**src/rtl/snitch_icache_miss_handler_if.sv**
```systemverilog
// Bundle of the lookup-result, response, refill and write-port channels
// around the instruction-cache miss handler.
interface snitch_icache_miss_handler_if #(
    parameter int unsigned FETCH_AW      = 32,
    parameter int unsigned LINE_WIDTH    = 128,
    parameter int unsigned LINE_ALIGN    = 4,
    parameter int unsigned COUNT_ALIGN   = 5,
    parameter int unsigned SET_ALIGN     = 1,
    parameter int unsigned ID_WIDTH      = 2,
    parameter int unsigned PENDING_COUNT = 2
);
    localparam int unsigned PIDX      = (PENDING_COUNT > 1) ? $clog2(PENDING_COUNT) : 1;
    localparam int unsigned TAG_WIDTH = FETCH_AW - LINE_ALIGN - COUNT_ALIGN;

    logic [FETCH_AW-1:0]    in_addr_i;
    logic [ID_WIDTH-1:0]    in_id_i;
    logic [SET_ALIGN-1:0]   in_set_i;
    logic                   in_hit_i;
    logic [LINE_WIDTH-1:0]  in_data_i;
    logic                   in_error_i;
    logic                   in_valid_i;
    logic                   in_ready_o;

    logic [LINE_WIDTH-1:0]  out_data_o;
    logic                   out_error_o;
    logic [ID_WIDTH-1:0]    out_id_o;
    logic                   out_valid_o;
    logic                   out_ready_i;

    logic [FETCH_AW-1:0]    refill_req_addr_o;
    logic [PIDX-1:0]        refill_req_id_o;
    logic                   refill_req_valid_o;
    logic                   refill_req_ready_i;

    logic [LINE_WIDTH-1:0]  refill_rsp_data_i;
    logic                   refill_rsp_error_i;
    logic [PIDX-1:0]        refill_rsp_id_i;
    logic                   refill_rsp_valid_i;
    logic                   refill_rsp_ready_o;

    logic [COUNT_ALIGN-1:0] write_addr_o;
    logic [SET_ALIGN-1:0]   write_set_o;
    logic [LINE_WIDTH-1:0]  write_data_o;
    logic [TAG_WIDTH-1:0]   write_tag_o;
    logic                   write_error_o;
    logic                   write_valid_o;
    logic                   write_ready_i;

    logic                   stall_full_o;

    modport slave (
        input  in_addr_i, in_id_i, in_set_i, in_hit_i, in_data_i, in_error_i, in_valid_i,
        output in_ready_o,
        output out_data_o, out_error_o, out_id_o, out_valid_o,
        input  out_ready_i,
        output refill_req_addr_o, refill_req_id_o, refill_req_valid_o,
        input  refill_req_ready_i,
        input  refill_rsp_data_i, refill_rsp_error_i, refill_rsp_id_i, refill_rsp_valid_i,
        output refill_rsp_ready_o,
        output write_addr_o, write_set_o, write_data_o, write_tag_o, write_error_o, write_valid_o,
        input  write_ready_i,
        output stall_full_o
    );

    modport master (
        output in_addr_i, in_id_i, in_set_i, in_hit_i, in_data_i, in_error_i, in_valid_i,
        input  in_ready_o,
        input  out_data_o, out_error_o, out_id_o, out_valid_o,
        output out_ready_i,
        input  refill_req_addr_o, refill_req_id_o, refill_req_valid_o,
        output refill_req_ready_i,
        output refill_rsp_data_i, refill_rsp_error_i, refill_rsp_id_i, refill_rsp_valid_i,
        input  refill_rsp_ready_o,
        input  write_addr_o, write_set_o, write_data_o, write_tag_o, write_error_o, write_valid_o,
        output write_ready_i,
        input  stall_full_o
    );
endinterface

```
**src/rtl/snitch_icache_miss_handler.sv**
```systemverilog
// Answers cache hits directly, coalesces misses in a small pending table,
// issues refills and writes returned lines back while answering all waiters.
module snitch_icache_miss_handler #(
    parameter int unsigned FETCH_AW      = 32,
    parameter int unsigned LINE_WIDTH    = 128,
    parameter int unsigned LINE_ALIGN    = 4,
    parameter int unsigned COUNT_ALIGN   = 5,
    parameter int unsigned SET_ALIGN     = 1,
    parameter int unsigned ID_WIDTH      = 2,
    parameter int unsigned PENDING_COUNT = 2
) (
    input logic                         clk_i,
    input logic                         rst_i,
    snitch_icache_miss_handler_if.slave bus
);
    localparam int unsigned PIDX   = (PENDING_COUNT > 1) ? $clog2(PENDING_COUNT) : 1;
    localparam int unsigned PSLOTS = 1 << PIDX;
    localparam int unsigned LAW    = FETCH_AW - LINE_ALIGN;

    logic [PENDING_COUNT-1:0] valid_q, valid_d;
    logic [LAW-1:0]           addr_q   [PENDING_COUNT];
    logic [LAW-1:0]           addr_d   [PENDING_COUNT];
    logic [ID_WIDTH-1:0]      idmask_q [PENDING_COUNT];
    logic [ID_WIDTH-1:0]      idmask_d [PENDING_COUNT];
    logic [SET_ALIGN-1:0]     way_q    [PENDING_COUNT];
    logic [SET_ALIGN-1:0]     way_d    [PENDING_COUNT];
    logic [SET_ALIGN-1:0]     cnt_q, cnt_d;

    logic [LAW-1:0]    in_line;
    logic [PSLOTS-1:0] valid_ext;
    logic              rsp_entry_valid;
    logic              match_found, free_found;
    logic [PIDX-1:0]   match_idx, free_idx;
    logic              unused_bits;

    assign in_line         = bus.in_addr_i[FETCH_AW-1:LINE_ALIGN];
    assign valid_ext       = PSLOTS'(valid_q);
    assign rsp_entry_valid = valid_ext[bus.refill_rsp_id_i];
    assign unused_bits     = ^{bus.in_set_i, bus.in_addr_i[LINE_ALIGN-1:0]};

    // Descending scan so the lowest matching / free index wins.
    always_comb begin
        match_found = 1'b0;
        match_idx   = '0;
        free_found  = 1'b0;
        free_idx    = '0;
        for (int i = PENDING_COUNT - 1; i >= 0; i--) begin
            if (valid_q[i] && (addr_q[i] == in_line)) begin
                match_found = 1'b1;
                match_idx   = PIDX'(i);
            end
            if (!valid_q[i]) begin
                free_found = 1'b1;
                free_idx   = PIDX'(i);
            end
        end
    end

    always_comb begin
        valid_d  = valid_q;
        addr_d   = addr_q;
        idmask_d = idmask_q;
        way_d    = way_q;
        cnt_d    = cnt_q;

        bus.in_ready_o         = 1'b0;
        bus.out_data_o         = '0;
        bus.out_error_o        = 1'b0;
        bus.out_id_o           = '0;
        bus.out_valid_o        = 1'b0;
        bus.refill_req_addr_o  = '0;
        bus.refill_req_id_o    = '0;
        bus.refill_req_valid_o = 1'b0;
        bus.refill_rsp_ready_o = 1'b0;
        bus.write_addr_o       = '0;
        bus.write_set_o        = '0;
        bus.write_data_o       = '0;
        bus.write_tag_o        = '0;
        bus.write_error_o      = 1'b0;
        bus.write_valid_o      = 1'b0;
        bus.stall_full_o       = 1'b0;

        if (bus.refill_rsp_valid_i) begin
            // Write port and response port must complete together.
            if (rsp_entry_valid) begin
                bus.write_valid_o      = bus.out_ready_i;
                bus.out_valid_o        = bus.write_ready_i;
                bus.refill_rsp_ready_o = bus.write_ready_i & bus.out_ready_i;
                bus.write_addr_o       = addr_q[bus.refill_rsp_id_i][COUNT_ALIGN-1:0];
                bus.write_tag_o        = addr_q[bus.refill_rsp_id_i][LAW-1:COUNT_ALIGN];
                bus.write_set_o        = way_q[bus.refill_rsp_id_i];
                bus.write_data_o       = bus.refill_rsp_data_i;
                bus.write_error_o      = bus.refill_rsp_error_i;
                bus.out_data_o         = bus.refill_rsp_data_i;
                bus.out_error_o        = bus.refill_rsp_error_i;
                bus.out_id_o           = idmask_q[bus.refill_rsp_id_i];
                if (bus.write_ready_i && bus.out_ready_i) begin
                    valid_d[bus.refill_rsp_id_i]  = 1'b0;
                    idmask_d[bus.refill_rsp_id_i] = '0;
                end
            end else begin
                bus.refill_rsp_ready_o = 1'b1;
            end
        end else if (bus.in_valid_i) begin
            if (bus.in_hit_i) begin
                bus.out_valid_o = 1'b1;
                bus.out_data_o  = bus.in_data_i;
                bus.out_error_o = bus.in_error_i;
                bus.out_id_o    = bus.in_id_i;
                bus.in_ready_o  = bus.out_ready_i;
            end else if (match_found) begin
                bus.in_ready_o      = 1'b1;
                idmask_d[match_idx] = idmask_q[match_idx] | bus.in_id_i;
            end else if (free_found) begin
                bus.refill_req_valid_o = 1'b1;
                bus.refill_req_addr_o  = {in_line, {LINE_ALIGN{1'b0}}};
                bus.refill_req_id_o    = free_idx;
                bus.in_ready_o         = bus.refill_req_ready_i;
                if (bus.refill_req_ready_i) begin
                    valid_d[free_idx]  = 1'b1;
                    addr_d[free_idx]   = in_line;
                    idmask_d[free_idx] = bus.in_id_i;
                    way_d[free_idx]    = cnt_q;
                    cnt_d              = cnt_q + SET_ALIGN'(1);
                end
            end else begin
                bus.stall_full_o = 1'b1;
            end
        end
    end

    always_ff @(posedge clk_i) begin
        if (rst_i) begin
            valid_q <= '0;
            cnt_q   <= '0;
            for (int i = 0; i < PENDING_COUNT; i++) begin
                addr_q[i]   <= '0;
                idmask_q[i] <= '0;
                way_q[i]    <= '0;
            end
        end else begin
            valid_q  <= valid_d;
            addr_q   <= addr_d;
            idmask_q <= idmask_d;
            way_q    <= way_d;
            cnt_q    <= cnt_d;
        end
    end

    refill_rsp_entry_valid: assert property (
        @(posedge clk_i) disable iff (rst_i) bus.refill_rsp_valid_i |-> rsp_entry_valid
    ) else $error("refill response for an invalid pending entry");

endmodule

```
**src/flat_wrapper.sv**
```systemverilog
// flat-port wrapper written by rule: the top's interface ports become plain ports
module snitch_icache_miss_handler_flat 
#(
    parameter int unsigned FETCH_AW      = 32,
    parameter int unsigned LINE_WIDTH    = 128,
    parameter int unsigned LINE_ALIGN    = 4,
    parameter int unsigned COUNT_ALIGN   = 5,
    parameter int unsigned SET_ALIGN     = 1,
    parameter int unsigned ID_WIDTH      = 2,
    parameter int unsigned PENDING_COUNT = 2
)
  (clk_i, rst_i, bus_in_addr_i, bus_in_id_i, bus_in_set_i, bus_in_hit_i, bus_in_data_i, bus_in_error_i, bus_in_valid_i, bus_in_ready_o, bus_out_data_o, bus_out_error_o, bus_out_id_o, bus_out_valid_o, bus_out_ready_i, bus_refill_req_addr_o, bus_refill_req_id_o, bus_refill_req_valid_o, bus_refill_req_ready_i, bus_refill_rsp_data_i, bus_refill_rsp_error_i, bus_refill_rsp_id_i, bus_refill_rsp_valid_i, bus_refill_rsp_ready_o, bus_write_addr_o, bus_write_set_o, bus_write_data_o, bus_write_tag_o, bus_write_error_o, bus_write_valid_o, bus_write_ready_i, bus_stall_full_o);
  snitch_icache_miss_handler_if #(.FETCH_AW(FETCH_AW), .LINE_WIDTH(LINE_WIDTH), .LINE_ALIGN(LINE_ALIGN), .COUNT_ALIGN(COUNT_ALIGN), .SET_ALIGN(SET_ALIGN), .ID_WIDTH(ID_WIDTH), .PENDING_COUNT(PENDING_COUNT)) bus_i ();
  input logic clk_i;
  input logic rst_i;
  input wire logic [$bits(bus_i.in_addr_i)-1:0] bus_in_addr_i;
  input wire logic [$bits(bus_i.in_id_i)-1:0] bus_in_id_i;
  input wire logic [$bits(bus_i.in_set_i)-1:0] bus_in_set_i;
  input wire logic [$bits(bus_i.in_hit_i)-1:0] bus_in_hit_i;
  input wire logic [$bits(bus_i.in_data_i)-1:0] bus_in_data_i;
  input wire logic [$bits(bus_i.in_error_i)-1:0] bus_in_error_i;
  input wire logic [$bits(bus_i.in_valid_i)-1:0] bus_in_valid_i;
  output wire logic [$bits(bus_i.in_ready_o)-1:0] bus_in_ready_o;
  output wire logic [$bits(bus_i.out_data_o)-1:0] bus_out_data_o;
  output wire logic [$bits(bus_i.out_error_o)-1:0] bus_out_error_o;
  output wire logic [$bits(bus_i.out_id_o)-1:0] bus_out_id_o;
  output wire logic [$bits(bus_i.out_valid_o)-1:0] bus_out_valid_o;
  input wire logic [$bits(bus_i.out_ready_i)-1:0] bus_out_ready_i;
  output wire logic [$bits(bus_i.refill_req_addr_o)-1:0] bus_refill_req_addr_o;
  output wire logic [$bits(bus_i.refill_req_id_o)-1:0] bus_refill_req_id_o;
  output wire logic [$bits(bus_i.refill_req_valid_o)-1:0] bus_refill_req_valid_o;
  input wire logic [$bits(bus_i.refill_req_ready_i)-1:0] bus_refill_req_ready_i;
  input wire logic [$bits(bus_i.refill_rsp_data_i)-1:0] bus_refill_rsp_data_i;
  input wire logic [$bits(bus_i.refill_rsp_error_i)-1:0] bus_refill_rsp_error_i;
  input wire logic [$bits(bus_i.refill_rsp_id_i)-1:0] bus_refill_rsp_id_i;
  input wire logic [$bits(bus_i.refill_rsp_valid_i)-1:0] bus_refill_rsp_valid_i;
  output wire logic [$bits(bus_i.refill_rsp_ready_o)-1:0] bus_refill_rsp_ready_o;
  output wire logic [$bits(bus_i.write_addr_o)-1:0] bus_write_addr_o;
  output wire logic [$bits(bus_i.write_set_o)-1:0] bus_write_set_o;
  output wire logic [$bits(bus_i.write_data_o)-1:0] bus_write_data_o;
  output wire logic [$bits(bus_i.write_tag_o)-1:0] bus_write_tag_o;
  output wire logic [$bits(bus_i.write_error_o)-1:0] bus_write_error_o;
  output wire logic [$bits(bus_i.write_valid_o)-1:0] bus_write_valid_o;
  input wire logic [$bits(bus_i.write_ready_i)-1:0] bus_write_ready_i;
  output wire logic [$bits(bus_i.stall_full_o)-1:0] bus_stall_full_o;
  assign bus_i.in_addr_i = bus_in_addr_i;
  assign bus_i.in_id_i = bus_in_id_i;
  assign bus_i.in_set_i = bus_in_set_i;
  assign bus_i.in_hit_i = bus_in_hit_i;
  assign bus_i.in_data_i = bus_in_data_i;
  assign bus_i.in_error_i = bus_in_error_i;
  assign bus_i.in_valid_i = bus_in_valid_i;
  assign bus_in_ready_o = bus_i.in_ready_o;
  assign bus_out_data_o = bus_i.out_data_o;
  assign bus_out_error_o = bus_i.out_error_o;
  assign bus_out_id_o = bus_i.out_id_o;
  assign bus_out_valid_o = bus_i.out_valid_o;
  assign bus_i.out_ready_i = bus_out_ready_i;
  assign bus_refill_req_addr_o = bus_i.refill_req_addr_o;
  assign bus_refill_req_id_o = bus_i.refill_req_id_o;
  assign bus_refill_req_valid_o = bus_i.refill_req_valid_o;
  assign bus_i.refill_req_ready_i = bus_refill_req_ready_i;
  assign bus_i.refill_rsp_data_i = bus_refill_rsp_data_i;
  assign bus_i.refill_rsp_error_i = bus_refill_rsp_error_i;
  assign bus_i.refill_rsp_id_i = bus_refill_rsp_id_i;
  assign bus_i.refill_rsp_valid_i = bus_refill_rsp_valid_i;
  assign bus_refill_rsp_ready_o = bus_i.refill_rsp_ready_o;
  assign bus_write_addr_o = bus_i.write_addr_o;
  assign bus_write_set_o = bus_i.write_set_o;
  assign bus_write_data_o = bus_i.write_data_o;
  assign bus_write_tag_o = bus_i.write_tag_o;
  assign bus_write_error_o = bus_i.write_error_o;
  assign bus_write_valid_o = bus_i.write_valid_o;
  assign bus_i.write_ready_i = bus_write_ready_i;
  assign bus_stall_full_o = bus_i.stall_full_o;
  snitch_icache_miss_handler #(.FETCH_AW(FETCH_AW), .LINE_WIDTH(LINE_WIDTH), .LINE_ALIGN(LINE_ALIGN), .COUNT_ALIGN(COUNT_ALIGN), .SET_ALIGN(SET_ALIGN), .ID_WIDTH(ID_WIDTH), .PENDING_COUNT(PENDING_COUNT)) u_core (.clk_i(clk_i), .rst_i(rst_i), .bus(bus_i));
endmodule
```
**config.mk**
```make
export PLATFORM = ihp-sg13g2
export DESIGN_NAME = snitch_icache_miss_handler_flat
export DESIGN_NICKNAME = d
export VERILOG_FILES = /design/src/rtl/snitch_icache_miss_handler_if.sv /design/src/rtl/snitch_icache_miss_handler.sv /design/src/flat_wrapper.sv
export SDC_FILE = /design/constraint.sdc
export NUM_CORES = 1
export LEC_CHECK = 0
export ABC_AREA = 1
export BUFFER_PORTS_ARGS = -buffer_cell sg13g2_buf_2
export CAP_MARGIN = 10
export CORE_MARGIN = 35
export CORE_UTILIZATION = 48
export DETAILED_ROUTE_END_ITERATION = 8
export PLACE_DENSITY = 0.9
export SLEW_MARGIN = 10
export SYNTH_ARGS = -nofsm -noshare
export SYNTH_HDL_FRONTEND = slang
export SYNTH_SLANG_ARGS = --single-unit
```
**constraint.sdc**
```tcl
create_clock -name clk_i -period 2.7 [get_ports clk_i]
set_input_delay 0.135 -clock clk_i [delete_from_list [all_inputs] [get_ports clk_i]]
set_output_delay 0.135 -clock clk_i [all_outputs]
set_load 0.005 [all_outputs]
```
==> out/metrics.yaml, run 1 <==
critPathArrivalTime_ps: 2090
grt_remaining_overflow: 0
gp_congestion: 0.856
violations: "max-fanout violations"
track_usage_pct: 17.9
drt_iter0_drc: 1007
core_sq_mm: 0.0272
final_cell_mix: "buf_2 (624), nor2_1 (218), nand2_1 (165)"
grt_pass1_wl_mm: 105
netlist_area_sq_mm: 0.0135
p_total_uw: 3180
finalCriticalPeriod_ps: 2230
slew_viol_final: 0
cts_tree: "built"
finalCritPeriodShare_pct: 82.6
vias_per_cell: 5.83
clockRootBuffer: "buf_8"
ioPinCount: 630
cp_max_fo: 7
rsz0062_at_grt: "no"
rows: 43
leakagePower_uw: 0.603
cts_setup_buffers: 0
endpoint_kind: "output pin"
ir_drop_v: 0.0296
synthFlopType: "dfrbpq_1"
drive_gt1_share_pct: 40.7
drv_cap: 0
nets: 2156
avgSynthCellArea_sq_um: 11.8
antenna_cells: 0
yosysUniqueCellTypes: 31
ys_ff_latch: 65
grt_start_max_net_pins: 17
finalClockSkew_ps: 13.1
timing.final.hold_violations: 0
layout-area-overhead-vs-synth_pct: 47.1
antenna_found_initial: 0
io_buffers: 620
ys_seq_area_share_pct: 23.6
ys.warnings.count: 1
vias: 10900
drc: 0
finalWirelength_mm: 80.7
timing.fmax_mhz: 449
path_clk_slew_ps: 30
clkSinkCount: 65
syn_inst: 1146
slew_headroom_pct: 85.6
fin_setup_tns_ps: 0
layout_commonest_cell: "buf_2"
status: "finished with violations"
antenna_left: 0
firstDrtPassIters: 5
finalSetupViolCount: 0
initial_core_util_pct: 49.5
drv_fanout: 1
grt_pass1_vias: 9866
die_y_um: 238
cts_buffer_depth: 2
hp-class: "in2reg"
critPathLaunchType: "flip-flop"
wl_per_cell_um: 43.2
dieArea_sq_mm: 0.0565
taps: 0
post_cts_resized: 0
htreeDepth: 4
clk_latency_ps: 300
die_x_um: 238
p_per_area_mw_per_mm2: 160
worst_pin_slew_ps: 360
hold_buffers: 0
dp_hpwl_mm: 73.8
fillers: 1394
crit_type: "reg2out"
crit_required_ps: 2570
cts_buffers: 17
-- worst paths after layout --
check / startpoint / to / slack [ps] / cells past startpoint
min: rst_i / u_core.addr_q[2]$_SDFFE_PP0P_ / 40 / 2
max reg2reg: u_core.addr_q[13]$_SDFFE_PP0P_ / u_core.addr_q[42]$_SDFFE_PP0P_ / 590 / 13
min reg2reg: u_core.way_q[0]$_SDFFE_PP0P_ / u_core.way_q[0]$_SDFFE_PP0P_ / 320 / 2
max: u_core.valid_ext[0]$_SDFFE_PP0P_ / bus_refill_req_addr_o[11] / 470 / 14
-- cells in the mapped netlist, types with 2 or more instances --
library cell,n,area (sq um)
buf_2,4,36.3
buf_16,4,181
nor2b_1,146,1320
buf_8,25,590
buf_4,5,72.6
nand3b_1,3,38.1
xor2_1,4,58.1
nand4_1,2,21.8
inv_2,9,65.3
a21o_1,130,1650
a21oi_1,51,463
nand3_1,15,136
nand2_1,165,1200
nor3_2,22,359
o21ai_1,16,145
inv_4,13,142
and3_1,2,25.4
xnor2_1,17,247
dlygate4sd2_1,2,29.0
buf_1,47,341
nor2_1,218,1580
nand2b_1,12,109
nor2_2,64,697
nor3_1,41,372
dfrbpq_1,65,3180
inv_1,52,283
nand2_2,8,87.1
-- report_power, final --
part | internal (uW) | switching (uW)
sequential | 1330 | 14.6
combinational | 279 | 283
clock | 902 | 373
total | 2510 | 671
-- critical path, cell delays in order, from the launching register on --
cell      delay, ps
dfrbpq_1        200
inv_1           100
a21oi_1         170
nand2_1          90
nor2_1           90
nand2_2          60
nor2_2          120
nand2_2          90
nand3_1         140
inv_1            60
nand2_1         130
buf_1           220
buf_1           180
nor2_1           60
buf_2            90
-- through the flow --
step | cell area, sq um | cells | setup WS [ps] | hold WS [ps] | util [%]
after floorplan | 14000 | 1213 | 1360 | 248 | -
after global placement | 19000 | 1835 | 702 | 305 | 69.8
after detailed placement | 19000 | 1835 | 612 | 308 | 69.8
after CTS | 19800 | 1867 | 498 | 23.1 | 72.8
after global routing | 19800 | 1867 | 318 | 25.7 | 72.8
final | 19800 | 1867 | 471 | 44.6 | 72.8
-- flip-flops by register name, indices dropped and copies added, names as in the netlist --
| register | cells |
|---|---|
| u_core.way_q | 2 |
| u_core.idmask_q | 4 |
| u_core.addr_q | 56 |
| u_core.cnt_q | 1 |
| u_core.valid_ext | 2 |
-- cells by family (layout without fill, tap and decap cells) --
logic type | count (synthesis) | after routing | synth area share, %
other cells | 2 | 69 | 0.108
flops | 65 | 65 | 23.6
simple gates | 699 | 699 | 44.2
compound gates | 197 | 197 | 16.8
xor+xnor | 21 | 21 | 2.26
buf+inv | 162 | 816 | 13.0
-- layout make-up --
class	count	area (sq um)	area share [%]
clock buffer	17	749	3.78
clock inverter	15	81.6	0.412
inverter	75	508	2.56
multi-input combinational	917	8530	43.0
sequential	65	3180	16.1
tie	69	501	2.52
timing repair buffer	709	6290	31.7
-- routing by layer --
metal | GRT usage, % | part of all wire, % | wire length, um
Metal4 | 3.26 | 9.2 | 7450
Metal5 | 0.638 | 1.3 | 1090
Metal3 | 29.6 | 46 | 37000
Metal2 | 39.4 | 44 | 35200
Power figures use the tool's default switching activity.
==> inputs of run 2 (changes only) <==
--- a/config.mk
+++ b/config.mk
@@ -9,9 +9,9 @@
 export BUFFER_PORTS_ARGS = -buffer_cell sg13g2_buf_2
 export CAP_MARGIN = 10
 export CORE_MARGIN = 35
-export CORE_UTILIZATION = 48
+export CORE_UTILIZATION = 44
 export DETAILED_ROUTE_END_ITERATION = 8
-export PLACE_DENSITY = 0.9
+export PLACE_DENSITY = 0.83
 export SLEW_MARGIN = 10
 export SYNTH_ARGS = -nofsm -noshare
 export SYNTH_HDL_FRONTEND = slang
==> constraint.sdc (replaced) <==
create_clock -name clk_i -period 2.26 [get_ports clk_i]
set_input_delay 0.113 -clock clk_i [delete_from_list [all_inputs] [get_ports clk_i]]
set_output_delay 0.113 -clock clk_i [all_outputs]
set_load 0.005 [all_outputs]
==> run 2 against run 1 <==
Net effect:
- the flow still finishes with violations (max-fanout violations)
- critical path depth is 5 lower
- count of clock-buffer cells in the layout unchanged
- clock power increased by 19%
- total power rose by 20%
- first-iteration DRC count up 26%
- non-clock buffer count rose by 8
- sequential cell count did not move
- die area increased by 6.4%
- critical endpoint is now bus_out_data_o[48]
- largest cell class unchanged
- largest power group unchanged
==> out/metrics.yaml, run 2 (same netlist as run 1, synthesis figures left out) <==
die_y_um: 245  # was 238 um
top_regs: "u_core.addr_q (56), u_core.idmask_q (4)"  # unchanged
finalWirelength_mm: 80.4  # was 80.7 mm
cts_buffers: 17  # unchanged
drc: 0  # unchanged
placed_cell_area_sq_mm: 0.0191  # was 0.0190 sq mm
dp_cells: 1839  # was 1835
antenna_found_initial: 0  # unchanged
layout_commonest_cell: "buf_2"  # unchanged
slew_headroom_pct: 86.6  # was 85.6%
core_sq_mm: 0.0297  # was 0.0272 sq mm
use_metal3_pct: 28.2  # was 29.6%
crit_type: "reg2out"  # unchanged
io_buffers: 620  # unchanged
clockRootBuffer: "buf_8"  # unchanged
p_per_area_mw_per_mm2: 191  # was 160 mW/mm^2
drv_cap: 0  # unchanged
largest_reg_flops: 56  # unchanged
dp_hpwl_mm: 73.8  # about the same
grt_remaining_overflow: 0  # unchanged
grt_use_metal4_pct: 2.37  # was 3.26%
grt_pass1_vias: 10100  # was 9866
clk_latency_ps: 300  # about the same
gp_congestion: 0.830  # was 0.856
timing.fmax_mhz: 494
final_cells: 1875  # was 1867
grt_busiest_layer: "Metal2"  # unchanged
endpoint_kind: "output pin"  # unchanged
finalSetupViolCount: 0  # unchanged
r2r_start: "u_core.addr_q[17]$_SDFFE_PP0P_"  # was u_core.addr_q[13]$_SDFFE_PP0P_
violations: "max-fanout violations"  # unchanged
crit_required_ps: 2150  # was 2570 ps
htreeDepth: 4  # unchanged
path_clk_slew_ps: 30  # about the same
vias: 10900  # about the same
slew_viol_final: 0  # unchanged
finalCritPeriodShare_pct: 89.6
finalClockSkew_ps: 15.8  # was 13.1 ps
vias_per_cell: 5.80  # was 5.83
drv_fanout: 1  # unchanged
status: "finished with violations"  # unchanged
track_usage_pct: 16.8  # was 17.9%
fin_setup_tns_ps: 0  # unchanged
firstDrtPassIters: 5  # unchanged
taps: 0  # unchanged
drt_iter0_drc: 1265  # was 1007
leakagePower_uw: 0.741  # was 0.603 uW
pwr-share-comb_pct: 17.8  # was 17.7%
switching_share_pct: 21.0  # was 21.1%
cts_tree: "built"  # unchanged
p_total_uw: 3800  # was 3180 uW
final_util_pct: 67.0  # was 72.8%
p_clk_share_pct: 40.0  # was 40.1%
nets: 2164  # was 2156
grt_start_max_net_pins: 17  # unchanged
final_area_sq_mm: 0.0199  # was 0.0198 sq mm
grt_util_metal2_pct: 36.5  # was 39.4%
critPathLaunchType: "flip-flop"  # unchanged
regMostFlops: "u_core.addr_q"  # unchanged
worstSetupStartpoint: "u_core.valid_ext[0]$_SDFFE_PP0P_"  # unchanged
worstHoldStart: "bus_in_addr_i[23]"  # was rst_i
cp_slowest_cell: "nor2b_1"  # was buf_1
critPathArrivalTime_ps: 1910  # was 2090 ps
critPathMaxStageDelay_ps: 250  # was 220 ps
finalCriticalPeriod_ps: 2030
multi_input_area_sq_mm: 0.00853  # about the same
final_cell_mix: "buf_2 (626), nor2_1 (218), nand2_1 (164)"  # was buf_2 (624), nor2_1 (218), nand2_1 (165)
die_x_um: 245  # was 238 um
antenna_cells: 0  # unchanged
rsz0062_at_grt: "no"  # unchanged
wl_per_cell_um: 42.9  # was 43.2 um
fillers: 1640  # was 1394
reg2reg_depth: 14  # was 13
ir_drop_v: 0.00833  # was 0.0296 V
regArea_sq_mm: 0.00318  # unchanged
cts_buffer_depth: 2  # unchanged
grt_pass1_wl_mm: 105  # about the same
cp_cell_sequence: "inv_1, o21ai_1, nand2_1, buf_2, buf_1, buf_1, nor2b_1, a21o_1, buf_2"  # was inv_1, a21oi_1, nand2_1, nor2_1, nand2_2, nor2_2, nand2_2, nand3_1, inv_1, nand2_1, buf_1, buf_1, nor2_1, buf_2
pwr-share-seq_pct: 42.2  # about the same
cp_max_fo: 8  # was 7
hp-class: "in2reg"  # unchanged
worst_pin_slew_ps: 336  # was 360 ps
dieArea_sq_mm: 0.0600  # was 0.0565 sq mm
ioPinCount: 630  # unchanged
drive_gt1_share_pct: 40.8  # was 40.7%
hold-path-cell-count: 3  # was 2
timing.final.hold_violations: 0  # unchanged
rows: 45  # was 43
intPower_uw: 3000  # was 2510 uW
switching_power_uw: 799  # was 671 uW
clkSinkCount: 65  # unchanged
layout-area-overhead-vs-synth_pct: 47.8  # was 47.1%
antenna_left: 0  # unchanged
initial_core_util_pct: 45.4  # was 49.5%
[run 2: cell count changes in the layout (fill, tap and decap cells not counted)]
cell	delta
dlygate4sd3_1	+1
buf_2	+2
buf_1	+3
nand2_1	-1
buf_4	+2
nand2_2	+1
[run 2: power groups by stage]
stage / clock (uW) / combinational [uW] / sequential (uW)
2_1_floorplan: 0 / 337 / 1610
3_3_place_gp: 0 / 641 / 1610
3_5_place_dp: 0 / 653 / 1610
4_1_cts: 1530 / 657 / 1600
5_1_grt: 1590 / 717 / 1600
6_report: 1520 / 676 / 1600
[run 2: path summary, 6_finish.rpt]
kind                                          to  slack [ps]
hold / removal    u_core.addr_q[47]$_SDFFE_PP0P_          30
hold reg to reg     u_core.way_q[1]$_SDFFE_PP0P_         320
setup / recovery              bus_out_data_o[48]         230
setup reg to reg  u_core.addr_q[40]$_SDFFE_PP0P_         260
[run 2: what timing repair did]
action	4_1_cts	5_1_grt
setup buffers	0	3
endpoints found under the setup margin	0	14
hold buffers	1	0
gates resized for setup	0	1
hold endpoints to repair	5	0
[run 2: cell type report]
class / count / share of cell area (%)
Clock buffer: 17 / 3.76
Clock inverter: 15 / 0.410
Inverter: 75 / 2.55
Multi-Input combinational cell: 917 / 42.8
Sequential cell: 65 / 16.0
Tie cell: 69 / 2.51
Timing Repair Buffer: 717 / 32.0
[run 2: metal layers]
metal	routed length, um	up-vias	share of wire [%]
Metal1	-	5047	-
Metal3	37100	763	46
Metal2	35200	4999	44
Metal5	1520	-	1.9
Metal4	6540	75	8.1
[run 2: worst max-delay path, delay by kind of cell (launching register included)]
kind / cells / cell delay, ps
flip-flops: 1 / 190
AND/OR/NAND/NOR: 2 / 480
buffers and inverters: 5 / 650
AO/OA/AOI/OAI: 2 / 290
[run 2: metrics by stage]
stage               worst slack (ps)  hold WS [ps]
finish                           235          32.9
global route                    39.7          6.17
CTS                             63.7          24.5
detailed placement               350           304
floorplan                        920           226
global placement                 439           303
==> inputs of run 3 (changes only) <==
--- a/config.mk
+++ b/config.mk
@@ -9,10 +9,10 @@
 export BUFFER_PORTS_ARGS = -buffer_cell sg13g2_buf_2
 export CAP_MARGIN = 10
 export CORE_MARGIN = 35
-export CORE_UTILIZATION = 44
+export CORE_UTILIZATION = 45
+export CTS_BUF_LIST = sg13g2_buf_2 sg13g2_buf_4 sg13g2_buf_8
 export DETAILED_ROUTE_END_ITERATION = 8
-export PLACE_DENSITY = 0.83
-export SLEW_MARGIN = 10
+export PLACE_DENSITY = 0.85
 export SYNTH_ARGS = -nofsm -noshare
 export SYNTH_HDL_FRONTEND = slang
 export SYNTH_SLANG_ARGS = --single-unit
==> run 3 against run 2 <==
Net effect:
- the flow still finishes with violations (max-fanout violations)
- global-route usage fell by 0.11 points
- register-to-register slack improved by 110 ps
- core utilization down 0.55 points
- combinational power is 0.6% lower
- critical path type unchanged
==> out/metrics.yaml, run 3 (same netlist as run 1, synthesis figures left out) <==
status: "finished with violations"  # unchanged
violations: "max-fanout violations"  # unchanged
grt_use_metal4_pct: 1.84  # was 2.37%
endpoint_kind: "output pin"  # unchanged
finalCritPeriodShare_pct: 91.2  # was 89.6%
largest_reg_flops: 56  # unchanged
top_regs: "u_core.addr_q (56), u_core.idmask_q (4)"  # unchanged
crit_type: "reg2out"  # unchanged
cp_cell_sequence: "nor2b_1, nor2_1, nand2_1, nor2_1, nand2_1, nor2_1, nand2_2, nand3_1, inv_1, nand2_2, buf_2, buf_1, nor2_1, buf_2"  # was inv_1, o21ai_1, nand2_1, buf_2, buf_1, buf_1, nor2b_1, a21o_1, buf_2
io_buffers: 620  # unchanged
worst_pin_slew_ps: 314  # was 336 ps
p_clk_share_pct: 28.9  # was 40.0%
pwr-share-comb_pct: 21.0  # was 17.8%
finalWirelength_mm: 79.8  # was 80.4 mm
finalCriticalPeriod_ps: 2060  # was 2030 ps
slew_headroom_pct: 87.5  # was 86.6%
timing.final.hold_violations: 0  # unchanged
firstDrtPassIters: 5  # unchanged
intPower_uw: 2480  # was 3000 uW
critPathMaxStageDelay_ps: 240  # was 250 ps
clockRootBuffer: "buf_8"  # unchanged
finalClockSkew_ps: 9.64  # was 15.8 ps
antenna_found_initial: 0  # unchanged
rsz0062_at_grt: "no"  # unchanged
htreeDepth: 4  # unchanged
clkSinkCount: 65  # unchanged
die_x_um: 243  # was 245 um
switching_power_uw: 713  # was 799 uW
drt_iter0_drc: 1336  # was 1265
path_buf_inv: 4  # was 5
leakagePower_uw: 0.741  # about the same
drv_cap: 0  # unchanged
p_total_uw: 3200  # was 3800 uW
ioPinCount: 630  # unchanged
cts_buffers: 17  # unchanged
drv_fanout: 1  # unchanged
nets: 2161  # was 2164
cts_tree: "built"  # unchanged
vias: 11100  # was 10900
slew_viol_final: 0  # unchanged
path_clk_slew_ps: 30  # about the same
gp_congestion: 0.826  # was 0.830
switching_share_pct: 22.3  # was 21.0%
die_y_um: 243  # was 245 um
critPathTopFamily: "simple AND/OR/NAND/NOR gates"  # was buffers and inverters
dieArea_sq_mm: 0.0591  # was 0.0600 sq mm
cp_common_cell: "nor2_1"
vias_per_cell: 5.91  # was 5.80
p_per_area_mw_per_mm2: 164  # was 191 mW/mm^2
hold_buffers: 0  # was 1
hp-class: "in2reg"  # unchanged
antenna_left: 0  # unchanged
wl_per_cell_um: 42.6  # was 42.9 um
finalSetupViolCount: 0  # unchanged
drc: 0  # unchanged
antenna_cells: 0  # unchanged
grt_util_metal2_pct: 36.5  # about the same
drive_gt1_share_pct: 40.9  # was 40.8%
fillers: 1605  # was 1640
grt_pass1_wl_mm: 101  # was 105 mm
initial_core_util_pct: 45.9  # was 45.4%
regMostFlops: "u_core.addr_q"  # unchanged
dp_hpwl_mm: 73.3  # was 73.8 mm
cts_buffer_depth: 2  # unchanged
clk_latency_ps: 230  # was 300 ps
cp_slowest_cell: "nor2b_1"  # unchanged
use_metal3_pct: 28.6  # was 28.2%
grt_pass1_vias: 10100  # about the same
layout-area-overhead-vs-synth_pct: 45.0  # was 47.8%
track_usage_pct: 16.6  # was 16.8%
fin_setup_tns_ps: 0  # unchanged
crit_required_ps: 2150  # about the same
critPathArrivalTime_ps: 1950  # was 1910 ps
taps: 0  # unchanged
cp_max_fo: 8  # unchanged
final_cell_mix: "buf_2 (629), nor2_1 (218), nand2_1 (164)"  # was buf_2 (626), nor2_1 (218), nand2_1 (164)
grt_remaining_overflow: 0  # unchanged
pwr-share-seq_pct: 50.0  # was 42.2%
grt_start_max_net_pins: 17  # unchanged
ir_drop_v: 0.00401  # was 0.00833 V
grt_busiest_layer: "Metal2"  # unchanged
core_sq_mm: 0.0294  # was 0.0297 sq mm
layout_commonest_cell: "buf_2"  # unchanged
critPathLaunchType: "flip-flop"  # unchanged
rows: 45  # unchanged
timing.fmax_mhz: 485  # was 494 MHz
[run 3: what timing repair did]
| action | 4_1_cts | 5_1_grt |
|---|---|---|
| gates resized for setup | 0 | 1 |
| setup buffers | 0 | 0 |
| hold endpoints to repair | 0 | 0 |
| endpoints found under the setup margin | 0 | 10 |
[run 3: worst min-delay path, cell delays in order]
cell and delay, ps:
buf_2 80, nor2_1 70, nor3_1 40
[run 3: power by group through the flow]
stage	Sequential, uW	Clock (uW)	Combinational (uW)
2_1_floorplan	1610	0	337
3_3_place_gp	1610	0	640
3_5_place_dp	1610	0	652
4_1_cts	1600	928	655
5_1_grt	1600	979	711
6_report	1600	925	672
[run 3: final timing paths]
| path | end | from | slack (ps) | cells past startpoint |
|---|---|---|---|---|
| hold reg to reg | u_core.valid_ext[0]$_SDFFE_PP0P_ | u_core.valid_ext[0]$_SDFFE_PP0P_ | 320 | 2 |
| setup / recovery | bus_refill_req_addr_o[18] | u_core.addr_q[13]$_SDFFE_PP0P_ | 200 | 14 |
| setup reg to reg | u_core.addr_q[15]$_SDFFE_PP0P_ | u_core.addr_q[13]$_SDFFE_PP0P_ | 370 | 14 |
| hold / removal | u_core.addr_q[44]$_SDFFE_PP0P_ | bus_in_addr_i[20] | 110 | 3 |
[run 3: through the flow]
step	hold WS, ps	instances	instance area (sq um)	util (%)	setup slack [ps]
final	106	1872	19500	66.5	199
after global routing	68.5	1872	19500	66.5	14.9
after CTS	86.5	1872	19500	66.5	60.6
after detailed placement	310	1840	19100	64.8	331
after global placement	300	1840	19100	64.8	440
after floorplan	226	1213	14000	-	920
[run 3: per-layer routing]
| metal | share of wire (%) | wire length (um) | up-vias |
|---|---|---|---|
| Metal1 | - | - | 5028 |
| Metal2 | 43 | 34300 | 5206 |
| Metal3 | 47 | 37500 | 772 |
| Metal4 | 8.5 | 6810 | 63 |
| Metal5 | 1.5 | 1190 | - |
[run 3: layout make-up]
type	instances	area (sq um)	share of cell area, %
Tie cell	69	501	2.56
Inverter	75	508	2.60
Sequential cell	65	3180	16.3
Timing Repair Buffer	714	6340	32.4
Multi-Input combinational cell	917	8530	43.6
Clock inverter	15	81.6	0.418
Clock buffer	17	401	2.05
